--- src/rtl/mmu_sel_fork_if.sv ---
// Upstream request and downstream fork channels of the MMU selector.
// The master modport is the request/consumer side; the slave modport is the selector.
interface mmu_sel_fork_if #(
  parameter int NUM_PORTS = 5,
  parameter int DATA_W    = 32,
  parameter int CNT_W     = 8
);
  logic                 i_valid;
  logic                 o_ready;
  logic [NUM_PORTS-1:0] i_select;
  logic [DATA_W-1:0]    i_data;
  logic [NUM_PORTS-1:0] o_valid;
  logic [NUM_PORTS-1:0] i_ready;
  logic [DATA_W-1:0]    o_data;
  logic                 o_drop_err;
  logic [CNT_W-1:0]     o_drop_cnt;
  logic                 o_busy;

  modport master (
    output i_valid, i_select, i_data, i_ready,
    input  o_ready, o_valid, o_data, o_drop_err, o_drop_cnt, o_busy
  );

  modport slave (
    input  i_valid, i_select, i_data, i_ready,
    output o_ready, o_valid, o_data, o_drop_err, o_drop_cnt, o_busy
  );
endinterface

--- src/rtl/mmu_sel_fork.sv ---
// Clocked selector/fork: routes one request to a masked subset of consumers and
// holds it until every selected consumer has taken it; illegal masks are dropped.
//
//   state | meaning
//   EMPTY | pending == 0, ready for a new request
//   HOLD  | pending != 0, waiting on the remaining selected consumers
module mmu_sel_fork #(
  parameter int NUM_PORTS   = 5,
  parameter int DATA_W      = 32,
  parameter int ALLOW_MULTI = 1,
  parameter int CNT_W       = 8
) (
  input  logic              clk,
  input  logic              rst,
  mmu_sel_fork_if.slave     bus
);

  localparam logic [NUM_PORTS-1:0] PORT_ONE = NUM_PORTS'(1);
  localparam logic [CNT_W-1:0]     CNT_ONE  = CNT_W'(1);

  logic [NUM_PORTS-1:0] pending;
  logic [NUM_PORTS-1:0] pendingNext;
  logic [NUM_PORTS-1:0] remain;
  logic [DATA_W-1:0]    dataQ;
  logic                 dropErr;
  logic [CNT_W-1:0]     dropCnt;
  logic                 ready;
  logic                 accept;
  logic                 multiHot;
  logic                 illegal;
  logic                 loadLegal;
  logic                 dropNow;

  // Ready only looks at consumer readies, so a new request can load in the same
  // cycle the last outstanding consumer takes the current one.
  always_comb begin
    remain      = pending & ~bus.i_ready;
    ready       = (remain == '0);
    multiHot    = |(bus.i_select & (bus.i_select - PORT_ONE));
    illegal     = (bus.i_select == '0) || ((ALLOW_MULTI == 0) && multiHot);
    accept      = bus.i_valid && ready;
    loadLegal   = accept && !illegal;
    dropNow     = accept && illegal;
    pendingNext = remain;
    if (loadLegal) begin
      pendingNext = bus.i_select;
    end
  end

  always_ff @(posedge clk or posedge rst) begin
    if (rst) begin
      pending <= '0;
      dataQ   <= '0;
      dropErr <= 1'b0;
      dropCnt <= '0;
    end else begin
      pending <= pendingNext;
      dropErr <= dropNow;
      if (loadLegal) begin
        dataQ <= bus.i_data;
      end
      if (dropNow && (dropCnt != '1)) begin
        dropCnt <= dropCnt + CNT_ONE;
      end
    end
  end

  assign bus.o_ready    = ready;
  assign bus.o_valid    = pending;
  assign bus.o_data     = dataQ;
  assign bus.o_busy     = |pending;
  assign bus.o_drop_err = dropErr;
  assign bus.o_drop_cnt = dropCnt;

endmodule

--- src/flat_wrapper.sv ---
// flat-port wrapper written by rule: the top's interface ports become plain ports
module mmu_sel_fork_flat 
#(
  parameter int NUM_PORTS   = 5,
  parameter int DATA_W      = 32,
  parameter int ALLOW_MULTI = 1,
  parameter int CNT_W       = 8
)
  (clk, rst, bus_i_valid, bus_i_select, bus_i_data, bus_i_ready, bus_o_ready, bus_o_valid, bus_o_data, bus_o_drop_err, bus_o_drop_cnt, bus_o_busy);
  mmu_sel_fork_if #(.NUM_PORTS(NUM_PORTS), .DATA_W(DATA_W), .CNT_W(CNT_W)) bus_i ();
  input  logic clk;
  input  logic rst;
  input wire logic [$bits(bus_i.i_valid)-1:0] bus_i_valid;
  input wire logic [$bits(bus_i.i_select)-1:0] bus_i_select;
  input wire logic [$bits(bus_i.i_data)-1:0] bus_i_data;
  input wire logic [$bits(bus_i.i_ready)-1:0] bus_i_ready;
  output wire logic [$bits(bus_i.o_ready)-1:0] bus_o_ready;
  output wire logic [$bits(bus_i.o_valid)-1:0] bus_o_valid;
  output wire logic [$bits(bus_i.o_data)-1:0] bus_o_data;
  output wire logic [$bits(bus_i.o_drop_err)-1:0] bus_o_drop_err;
  output wire logic [$bits(bus_i.o_drop_cnt)-1:0] bus_o_drop_cnt;
  output wire logic [$bits(bus_i.o_busy)-1:0] bus_o_busy;
  assign bus_i.i_valid = bus_i_valid;
  assign bus_i.i_select = bus_i_select;
  assign bus_i.i_data = bus_i_data;
  assign bus_i.i_ready = bus_i_ready;
  assign bus_o_ready = bus_i.o_ready;
  assign bus_o_valid = bus_i.o_valid;
  assign bus_o_data = bus_i.o_data;
  assign bus_o_drop_err = bus_i.o_drop_err;
  assign bus_o_drop_cnt = bus_i.o_drop_cnt;
  assign bus_o_busy = bus_i.o_busy;
  mmu_sel_fork #(.NUM_PORTS(NUM_PORTS), .DATA_W(DATA_W), .ALLOW_MULTI(ALLOW_MULTI), .CNT_W(CNT_W)) u_core (.clk(clk), .rst(rst), .bus(bus_i));
endmodule
--- config.mk ---
export PLATFORM = asap7
export DESIGN_NAME = mmu_sel_fork_flat
export DESIGN_NICKNAME = d
export VERILOG_FILES = /design/src/rtl/mmu_sel_fork_if.sv /design/src/rtl/mmu_sel_fork.sv /design/src/flat_wrapper.sv
export SDC_FILE = /design/constraint.sdc
export NUM_CORES = 1
export LEC_CHECK = 0
export ABC_CLOCK_PERIOD_IN_PS = 300
export BUFFER_PORTS_ARGS = -buffer_cell BUFx2_ASAP7_75t_R
export CORE_ASPECT_RATIO = 2
export CORE_MARGIN = 1
export CORE_UTILIZATION = 50
export CORNER = TC
export DETAILED_ROUTE_END_ITERATION = 6
export HOLD_SLACK_MARGIN = 8.0
export MAX_ROUTING_LAYER = M5
export PLACE_DENSITY = 0.88
export SYNTH_ARGS = -nofsm -noshare
export SYNTH_HDL_FRONTEND = slang
export SYNTH_SLANG_ARGS = --single-unit
export TNS_END_PERCENT = 10
--- constraint.sdc ---
# times in ps, capacitances in fF
create_clock -name clk -period 300 [get_ports clk]
set_input_delay 45 -clock clk [delete_from_list [all_inputs] [get_ports clk]]
set_output_delay 45 -clock clk [all_outputs]
set_load 10 [all_outputs]
After elaboration in Yosys (flattened, before gate mapping)
Cells that the tools add are included.

operators by class
  add/subtract/negate cells = 1
  multiply operators = 0
  divide/modulo/power cells = 0
  $lt $le $gt $ge = 0
  equal/unequal tests = 1
  shifts and indexed selects = 0
  multiplexer cells = 1
  bitwise logic cells = 2
  reduce and logical (&&, ||, !) cells = 8

operators by type and width
  kind                   count
  $logic_not A5 Y1       2
  $add A8 B1 Y8 const B  1
  $ne A8 B8 Y1 const B   1
  $and A5 B5 Y5          1
  $mux W5                1
  $not A5 Y5             1
  $reduce_or A5 Y1       1
  $logic_and A1 B1 Y1    4
  $logic_not A1 Y1       1

word-level totals
  register bits = 46
  latch bits = 0
  memory bits (writable) = 0
  bits in read-only memories = 0
  bits of input ports = 45
  word-level logic and storage cells = 17
  memories kept = 0

Logic depth before layout (Yosys ltp)
Gate-level depths: netlist (run 1).

  word-level depth = 6
  mapped depth = 5
  gate-level depth less buffers = 4

Worst setup path after synthesis (run 1)
No wires, ideal clock.

  path type = register -> register
  start = reg u_core.pending[3], in the netlist u_core.bus.o_valid[3]
  end = reg u_core.dataQ[0], in the netlist u_core.bus.o_data[0]
  data arrival time = 211.1 ps
  required time = 281.2 ps
  setup slack = 70.1 ps
  stages on the path, launching flop included = 6
  buffers on the path = 1
  cell sequence = DFFASRHQNx1 -> OA222x2 -> AND4x2 -> BUFx6f -> OR2x2 -> OA21x2

between the ends
  word-level cells in the longest chain between the ends = 4

RTL lines
  element                   line                text
  start: declaration        mmu_sel_fork.sv:21  logic [NUM_PORTS-1:0] pending;
  start signal: assignment  mmu_sel_fork.sv:57  pending <= pendingNext;
  $and A5 B5 Y5             mmu_sel_fork.sv:37  remain = pending & ~bus.i_ready;
  $logic_not A5 Y1          mmu_sel_fork.sv:38  ready = (remain == '0);
  $logic_and A1 B1 Y1       mmu_sel_fork.sv:41  accept = bus.i_valid && ready;
  $logic_and A1 B1 Y1       mmu_sel_fork.sv:42  loadLegal = accept && !illegal;
  end signal: assignment    mmu_sel_fork.sv:60  dataQ <= bus.i_data;
  end: declaration          mmu_sel_fork.sv:24  logic [DATA_W-1:0] dataQ;

Every way passes these cells.
A chain may end at the register's enable or synchronous reset.

Worst setup path after layout (run 1)
  start = reg u_core.pending[3], in the netlist u_core.bus.o_valid[3]
  end = out bus_o_ready

between the ends
  word-level cells in the longest chain between the ends = 2

RTL lines
  element           line                text
  $and A5 B5 Y5     mmu_sel_fork.sv:37
  $logic_not A5 Y1  mmu_sel_fork.sv:38
  end: declaration  flat_wrapper.sv:17  output wire logic [$bits(bus_i.o_ready)-1:0] bus_o_ready;

Every way passes these cells.

==> results.py, run 1 <==
metrics = {
    "timing": {
        "clock.fmax_ghz": 3.534,
        "period_needed_ps": 283.0,
        "maxSlewViolCount": 0,
        "rsz0062_at_grt": "no",
        "setup_viol": 0,
        "fin_crit_sh": 0.9432,
        "skew_ps": 4.183,
        "tns_ps": 0,
        "finalHoldViolCount": 0,
        "slew_headroom": 0.3861,
        "tightestPinTransition_ps": 196.5,
    },
    "pwr": {
        "vdd_drop_max_mv": 13.62,
        "p_seq_frac": 0.312,
        "intPower_mw": 0.4341,
        "switching_power_mw": 0.3863,
        "combPwrFrac": 0.574,
        "power.density_mw_per_mm2": 18300,
        "p_leak_nw": 30.38,
        "swShare": 0.4708,
        "clkPwrFrac": 0.114,
    },
    "synthesis": {
        "yosysWarnings": 1,
        "synth-async-reset-ratio": 1.000,
        "avgSynthCellArea_sq_um": 0.1518,
        "netlist_area_sq_um": 31.58,
        "synth_top_area_share": 0.5522,
        "synthTopCellsByArea": "DFFASRHQNx1 55%, OA21x2 10%, OR2x2 9.4%",
        "synth_flop_cell": "DFFASRHQNx1",
        "ys_ff_latch": 46,
        "synthCells": 208,
        "synth_area_leader_cell": "DFFASRHQNx1",
        "seq_area_frac_synth": 0.5522,
        "ys_types": 25,
    },
    "global_routing": {
        "grt_pass1_vias": 2526,
        "grt_usage": 0.1127,
        "grt_pass1_wl_um": 1131,
        "grt_overflow": 0,
        "grt_max_degree": 47,
    },
    "worst_setup_path": {
        "crit_required_ps": 255,
        "crit_family": "flip-flops",
        "critPathBufInv": 1,
        "cp.depth": 3,
        "regToRegEndpoint": "u_core.bus.o_data[13]",
        "timing.rr.start": "u_core.bus.o_valid[3]",
        "reg2reg_depth": 4,
        "path_cells": "OA222x2 -> AND2x4 -> BUFx2",
        "cp_slowest_stage_delay_ps": 66,
        "worstSetupStartpoint": "u_core.bus.o_valid[3]",
        "arrival_ps": 238,
        "critPathKind": "register to output port",
        "cpMaxStageDelayCell": "DFFASRHQNx1",
        "crit_fanout": 7,
        "worst_setup_path_start_kind": "register",
        "cp-endpoint": "bus_o_ready",
        "cp-end-kind": "output port",
        "r2r_slack_ps": 22,
    },
    "clock_network": {
        "cts_tree": "built",
        "ctsResizeCount": 0,
        "cts_max_level": 2,
        "clk_latency_ps": 58,
        "cts_buffers": 5,
        "clk_pin_slew_worst_paths_ps": 24,
        "cts_buffer_depth": 2,
        "numClockSinks": 46,
        "cts_root_buffer": "BUFx4",
    },
    "floorplanning": {
        "die_h_um": 13.24,
        "rows": 41,
        "fp.dieArea_sq_um": 100.9,
        "core_sq_um": 61.57,
        "io_pins": 93,
        "initial_utilization": 0.5129,
        "fp.dieW_um": 7.619,
    },
    "detailed_routing": {
        "m3_length_um": 365,
        "wirelength_um": 683,
        "num_vias": 2411,
        "m2_length_um": 201,
        "dr.max_layer_used": "M5",
        "dr_wl_m4_um": 61,
        "vias_per_cell": 5.230,
        "ant_nets": 0,
        "route.detailed.wl_per_inst_um": 1.482,
        "drtPass1Iterations": 4,
        "drc": 0,
        "drtIter0Drc": 29,
    },
    "finish": {
        "drive_gt1_frac": 0.5488,
        "areaGrowthSynthToFinish_pct": 41.97,
        "layout_commonest_cell": "BUFx2",
        "layout_common_cells": "127 x BUFx2, 52 x INVx1, 46 x DFFASRHQNx1, 46 x TIEHIx1, 34 x OR2x2",
        "diodes": 0,
        "finalInstanceArea_sq_um": 44.83,
        "finalNetCount": 423,
        "n_fill_cell": 292,
    },
    "placement": {
        "place_hpwl_um": 503.8,
        "place_area_sq_um": 41.70,
        "gp_congestion": 0.6435,
        "placement.io_buffers": 92,
    },
    "run": {
        "max_cap_viol_count": 0,
    },
    "outcome": {
        "status": "finished clean",
    },
    "worst_hold_path": {
        "hp-class": "input pin to register",
    },
}
-- state kept, by name, indices dropped and copies added, names as in the netlist --
register,cells
u_core.bus.o_valid,5
u_core.bus.o_drop_cnt,8
u_core.bus.o_drop_err,1
u_core.bus.o_data,32
-- layout make-up --
type,count,area [sq um],share of cell area
clock buffers,7,0.6561,0.01463
clock inverters,1,0.07290,0.001626
inverters,53,2.333,0.05203
multi-input cells,100,10.73,0.2394
flip-flops and latches,46,17.44,0.3889
well taps,82,2.391,0.05333
tie cells,46,2.012,0.04488
repair buffers,126,9.200,0.2052
-- cells in the mapped netlist (2+ instances only) --
master and count:
XNOR2x1 5, BUFx4f 3, AO32x1 5, OA21x2 32, BUFx6f 4, OR2x2 34
OR3x1 2, DFFASRHQNx1 46, INVx1 53, OR4x1 7, OR5x1 2, NOR2x1 2
-- routing by layer --
layer	up-vias	GRT usage
M1	933	-
M2	1245	0.1582
M3	173	0.1850
M4	60	0.03065
M5	0	0.04890
M6	0	-
M7	-	-
-- how the worst min path moves through the flow --
stage                                   startpoint                  endpoint  slack, ps  cells past startpoint
after floorplan                     bus_i_ready[0]     u_core.bus.o_valid[0]         55                      2
after global placement    u_core.bus.o_drop_cnt[7]  u_core.bus.o_drop_cnt[6]         60                      1
after detailed placement  u_core.bus.o_drop_cnt[7]  u_core.bus.o_drop_cnt[6]         60                      1
after CTS                            bus_i_data[1]      u_core.bus.o_data[1]          8                      2
after global routing                bus_i_ready[1]     u_core.bus.o_valid[1]          8                      3
final                              bus_i_select[2]     u_core.bus.o_valid[2]         10                      2
-- power groups by stage --
stage	clock, mW	sequential, mW	combinational [mW]
floorplan	0	0.258	0.385
global placement	0	0.260	0.461
detailed placement	0	0.261	0.464
CTS	0.0951	0.256	0.472
global route	0.101	0.259	0.486
finish	0.0935	0.256	0.471
-- through the flow --
stage	power, mW	std cells	hold slack [ps]	setup slack [ps]	util
global route	0.8461	461	8.115	10.32	0.7282
global placement	0.7209	420	60.19	31.37	0.6772
finish	0.8204	461	10.24	17.03	0.7282
detailed placement	0.7249	420	59.65	28.51	0.6772
CTS	0.8229	459	8.369	16.67	0.7258
floorplan	0.6433	253	55.09	70.12	-
-- kinds of logic after synthesis --
kind of cell	Yosys count	synth area share
other	1	0.001385
AOI/OAI and AO/OA	40	0.1367
buffers and inverters	61	0.1066
DFF	46	0.5522
and+or+nand+nor	54	0.1704
xor gates and xnor gates	6	0.03278
-- what timing repair did --
| item | in CTS | in global routing |
|---|---|---|
| setup buffers | 0 | 0 |
| hold endpoints to repair | 31 | 2 |
| hold buffers | 31 | 2 |
-- worst register-to-register path: cells and delay by family (launching register included) --
family / cells / stage delay [ps]
AND/OR/NAND/NOR: 2 / 128
AO/OA/AOI/OAI: 2 / 67
flip-flops: 1 / 66
No activity file was read; power rests on OpenSTA's default activity.
==> run 2, diff against run 1 <==
- ABC_CLOCK_PERIOD_IN_PS: 300 -> 260
- CELL_PAD_IN_SITES_DETAIL_PLACEMENT: unset -> 2
- CELL_PAD_IN_SITES_GLOBAL_PLACEMENT: unset -> 2
- CORE_UTILIZATION: 50 -> 29
- PLACE_DENSITY: 0.88 -> unset
- PLACE_DENSITY_LB_ADDON: unset -> 0.25
- clock period: 300 -> 260 ps (I/O delays scaled with it)
==> run 2 against run 1 <==
  * Total power increased by 20%
  * Sequential power increased by 14%
  * Setup slack got worse by 14 ps
  * Register-to-register slack got worse by 16 ps
  * Critical path type unchanged
  * Highest routed layer unchanged
==> results.py, run 2 (same netlist as run 1, synthesis figures left out) <==
metrics = {
    "outcome": {
        "status": "finished clean",
    },
    "pwr": {
        "p_leak_nw": 33.56,
        "power.density_mw_per_mm2": 20540,
        "vdd_drop_max_mv": 3.951,
    },
    "worst_setup_path": {
        "arrival_ps": 218,
        "r2r_slack_ps": 6,
        "worst_setup_path_start_kind": "register",
        "critPathKind": "register to output port",
        "cp-end-kind": "output port",
        "regToRegEndpoint": "u_core.bus.o_data[28]",
        "reg2reg_depth": 6,
        "timing.rr.start": "u_core.bus.o_valid[0]",
        "crit_fanout": 3,
        "crit_required_ps": 221,
    },
    "timing": {
        "clock.fmax_ghz": 3.895,
        "tightestPinTransition_ps": 107.9,
        "period_needed_ps": 256.8,
        "maxSlewViolCount": 0,
        "setup_viol": 0,
        "rsz0062_at_grt": "yes",
        "tns_ps": 0,
        "setup_slack_ps": 3.241,
        "slew_headroom": 0.6627,
        "finalHoldViolCount": 0,
        "skew_ps": 3.968,
        "fin_crit_sh": 0.9875,
    },
    "finish": {
        "layout_common_cells": "135 x BUFx2, 52 x INVx1, 46 x DFFASRHQNx1, 46 x TIEHIx1, 34 x OR2x2",
        "areaGrowthSynthToFinish_pct": 51.34,
        "largest_reg_flops": 32,
        "layout_commonest_cell": "BUFx2",
        "final_core_util": 0.4464,
        "n_fill_cell": 745,
        "layout.cells.non_filler": 508,
        "diodes": 0,
        "drive_gt1_frac": 0.5725,
        "finalNetCount": 445,
        "seqCellArea_sq_um": 17.44,
        "multi_input_area_sq_um": 10.73,
    },
    "detailed_routing": {
        "wirelength_um": 858,
        "drtIter0Drc": 34,
        "route.detailed.wl_per_inst_um": 1.689,
        "num_vias": 2528,
        "drtPass1Iterations": 4,
        "ant_nets": 0,
        "drc": 0,
        "vias_per_cell": 4.976,
    },
    "global_routing": {
        "grt_pass1_wl_um": 1366,
        "grt_pass1_vias": 2799,
        "grt_usage": 0.09080,
        "grt_max_degree": 33,
        "grt_overflow": 0,
    },
    "clock_network": {
        "numClockSinks": 46,
        "cts_tree": "built",
        "cts_root_buffer": "BUFx4",
        "clk_latency_ps": 57,
        "cts_buffers": 5,
        "clk_pin_slew_worst_paths_ps": 26,
        "cts_max_level": 2,
        "cts_buffer_depth": 2,
    },
    "worst_hold_path": {
        "hp-class": "input pin to async pin",
    },
    "placement": {
        "placement.io_buffers": 92,
        "placedCellCount": 452,
        "pre_cts_slack_ps": 10.41,
        "gp_congestion": 0.5454,
        "place_hpwl_um": 627.2,
    },
    "floorplanning": {
        "core_sq_um": 107.1,
        "fp.dieW_um": 9.378,
        "initial_utilization": 0.2949,
        "rows": 54,
        "die_h_um": 16.76,
        "io_pins": 93,
        "fp.dieArea_sq_um": 157.1,
    },
    "run": {
        "max_cap_viol_count": 0,
    },
}
run 2: cell count changes in the layout (fill, tap and decap cells not counted):
cell and delta:
INVx3 -1, BUFx12f +1, BUFx3 +9, BUFx2 +8
BUFx10 +1, BUFx6f +3
run 2: per-layer routing:
metal,GRT usage,wire length (um),vias to the layer above
M6,-,0,0
M2,0.1210,269,1356
M1,-,-,974
M7,-,0,-
M3,0.1556,471,128
M5,0.04265,76,0
M4,0.01775,41,70
run 2: final cells by class:
cell class | instances | area share
Sequential cell | 46 | 0.3649
Tie cell | 46 | 0.04210
Multi-Input combinational cell | 100 | 0.2245
Tap cell | 108 | 0.06589
Clock buffer | 7 | 0.01373
Inverter | 53 | 0.04881
Timing Repair Buffer | 148 | 0.2401
run 2: worst max-delay path by stage:
stage / startpoint / end / slack [ps] / cells after the start
after detailed placement: bus_i_select[1] / u_core.bus.o_drop_cnt[2] / 10 / 5
after CTS: u_core.bus.o_valid[2] / bus_o_ready / 0.7 / 3
after floorplan: u_core.bus.o_valid[3] / u_core.bus.o_data[0] / 30 / 5
after global placement: bus_i_select[1] / u_core.bus.o_drop_cnt[2] / 11 / 5
after global routing: u_core.bus.o_valid[2] / bus_o_ready / -5 / 3
final: u_core.bus.o_valid[2] / bus_o_ready / 3 / 3
run 2: critical path, stage by stage (launching register included):
cell	delay, ps
DFFASRHQNx1	67
OA222x2	44
AND2x4	26
BUFx12f	21
run 2: timing repair:
| action | CTS | global route |
|---|---|---|
| hold endpoints to repair | 59 | 0 |
| hold buffers | 43 | 0 |
| pin swaps | 2 | 2 |
| gates resized for setup | 4 | 2 |
| setup endpoints to repair | 1 | 4 |
| setup buffers | 3 | 3 |
run 2: where the power goes:
group / switching, mW / internal (mW)
combinational: 0.370 / 0.212
clock: 0.0638 / 0.0426
sequential: 0.0200 / 0.272
run 2: stage by stage:
| step | hold WS [ps] | instance area (sq um) | total power, mW |
|---|---|---|---|
| after detailed placement | 63.42 | 43.16 | 0.8514 |
| after CTS | 16.72 | 47.40 | 0.9820 |
| after global routing | 15.13 | 47.79 | 1.014 |
| final | 15.75 | 47.79 | 0.9815 |
| after floorplan | 49.09 | 33.55 | 0.7423 |
| after global placement | 62.73 | 43.16 | 0.8478 |
==> run 3, diff against run 2 <==
- BUFFER_PORTS_ARGS: -buffer_cell BUFx2_ASAP7_75t_R -> unset
- CORE_UTILIZATION: 29 -> 36
- CTS_CLUSTER_DIAMETER: unset -> 30
- DONT_BUFFER_PORTS: unset -> 1
==> run 3 against run 2 <==
  * The run now ends with setup timing unresolved
  * Design area shrank 0.61%
  * Global-route usage is 3.8 points higher
  * Worst hold slack better by 2.6 ps
  * First-iteration DRC count down 59%
  * Via count increased by 1.9%
  * Final cell count is 4.5% lower
==> results.py, run 3 (same netlist as run 1, synthesis figures left out) <==
metrics = {
    "clock_network": {
        "cts_root_buffer": "BUFx4",
        "cts_buffer_depth": 2,
        "cts_max_level": 2,
        "cts_tree": "built",
        "cts_buffers": 5,
        "numClockSinks": 46,
        "clk_pin_slew_worst_paths_ps": 25,
        "clk_latency_ps": 57,
    },
    "detailed_routing": {
        "drtIter0Drc": 14,
        "wirelength_um": 1004,
        "drtPass1Iterations": 2,
        "drc": 0,
        "route.detailed.wl_per_inst_um": 2.070,
        "vias_per_cell": 5.313,
        "ant_nets": 0,
        "num_vias": 2577,
    },
    "floorplanning": {
        "fp.dieW_um": 8.622,
        "rows": 48,
        "die_h_um": 15.24,
        "core_sq_um": 85.38,
        "fp.dieArea_sq_um": 131.4,
        "initial_utilization": 0.3699,
        "io_pins": 93,
    },
    "global_routing": {
        "grt_max_degree": 47,
        "grt_usage": 0.1285,
        "grt_pass1_vias": 2864,
        "grt_overflow": 0,
        "grt_pass1_wl_um": 1576,
    },
    "worst_setup_path": {
        "cpMaxStageDelayCell": "DFFASRHQNx1",
        "path_cells": "OA222x2 -> AND2x4 -> BUFx12f",
        "cp_slowest_stage_delay_ps": 68,
        "critPathKind": "register to output port",
        "crit_required_ps": 221,
        "arrival_ps": 221,
        "critPathBufInv": 1,
        "cp-end-kind": "output port",
        "crit_fanout": 6,
        "crit_family": "flip-flops",
        "worst_setup_path_start_kind": "register",
    },
    "worst_hold_path": {
        "hp-class": "input pin to register",
    },
    "timing": {
        "maxSlewViolCount": 0,
        "tns_ps": -0.2281,
        "setup_slack_ps": -0.2281,
        "setup_viol": 1,
        "period_needed_ps": 260.2,
        "slew_headroom": 0.3458,
        "tightestPinTransition_ps": 209.3,
        "fin_crit_sh": 1.001,
        "skew_ps": 3.138,
        "finalHoldViolCount": 0,
        "rsz0062_at_grt": "yes",
        "clock.fmax_ghz": 3.843,
        "worst_hold_slack_ps": 18.33,
    },
    "finish": {
        "diodes": 0,
        "finalNetCount": 433,
        "largest_reg_flops": 32,
        "drive_gt1_frac": 0.5630,
        "layout_commonest_cell": "BUFx2",
        "n_fill_cell": 659,
        "layout_common_cells": "84 x BUFx2, 51 x INVx1, 48 x BUFx3, 46 x DFFASRHQNx1, 46 x TIEHIx1",
        "areaGrowthSynthToFinish_pct": 50.42,
    },
    "pwr": {
        "power.density_mw_per_mm2": 21920,
        "p_leak_nw": 34.72,
        "vdd_drop_max_mv": 3.830,
    },
    "outcome": {
        "status": "finished, violations left",
        "violations": "setup timing",
    },
    "placement": {
        "place_hpwl_um": 608.9,
        "gp_congestion": 0.5666,
        "placement.io_buffers": 0,
    },
    "run": {
        "max_cap_viol_count": 0,
    },
}
## run 3: routing by layer
layer  GRT usage  wire length, um  up-vias
M7             -                0        -
M1             -                -      953
M5       0.04143               67        0
M6             -                0        0
M2        0.1611              294     1384
M3        0.2420              576      176
M4       0.02837               65       64
## run 3: final timing paths
check / start / endpoint / slack (ps) / cells past startpoint
hold reg to reg: u_core.bus.o_drop_cnt[7] / u_core.bus.o_drop_cnt[6] / 63 / 1
max in group asynchronous: rst / u_core.bus.o_data[1] / 189 / 2
setup reg to reg: u_core.bus.o_valid[1] / u_core.bus.o_data[7] / 6 / 6
setup / recovery: u_core.bus.o_valid[1] / bus_o_ready / -0.2 / 3
hold / removal: bus_i_data[10] / u_core.bus.o_data[10] / 18 / 3
min in group asynchronous: rst / u_core.bus.o_data[21] / 20 / 2
## run 3: final cells by class
type / instances / area [sq um] / area share
flip-flops and latches: 46 / 17.44 / 0.3671
repair buffers: 136 / 11.14 / 0.2345
multi-input cells: 100 / 10.73 / 0.2259
well taps: 96 / 2.799 / 0.05893
inverters: 53 / 2.347 / 0.04942
tie cells: 46 / 2.012 / 0.04236
clock buffers: 8 / 1.035 / 0.02179
## run 3: worst min-delay path: cells and delay by family
kind,cells,cell delay [ps]
AOI/OAI and AO/OA,1,22
buffers and inverters,2,32
## run 3: what timing repair did
item,CTS,global route
hold endpoints to repair,37,5
hold buffers,83,1
setup endpoints to repair,1,34
setup buffers,1,1
pin swaps,2,3
resized for setup,3,3
## run 3: through the flow
step	instance area [sq um]	instances	utilization	worst slack, ps	power, mW
3_3_place_gp	39.80	391	0.4662	19.05	0.8552
3_5_place_dp	39.80	391	0.4662	12.79	0.8616
4_1_cts	47.21	483	0.5529	-0.6374	1.034
6_report	47.50	485	0.5564	-0.2281	1.041
5_1_grt	47.50	485	0.5564	-5.999	1.070
2_1_floorplan	33.55	253	-	30.12	0.7423
## run 3: power breakdown
group          switching [mW]  leakage (nW)  internal [mW]
registers              0.0229          8.21          0.273
logic                   0.379          25.2          0.228
clock network          0.0649          1.31         0.0733
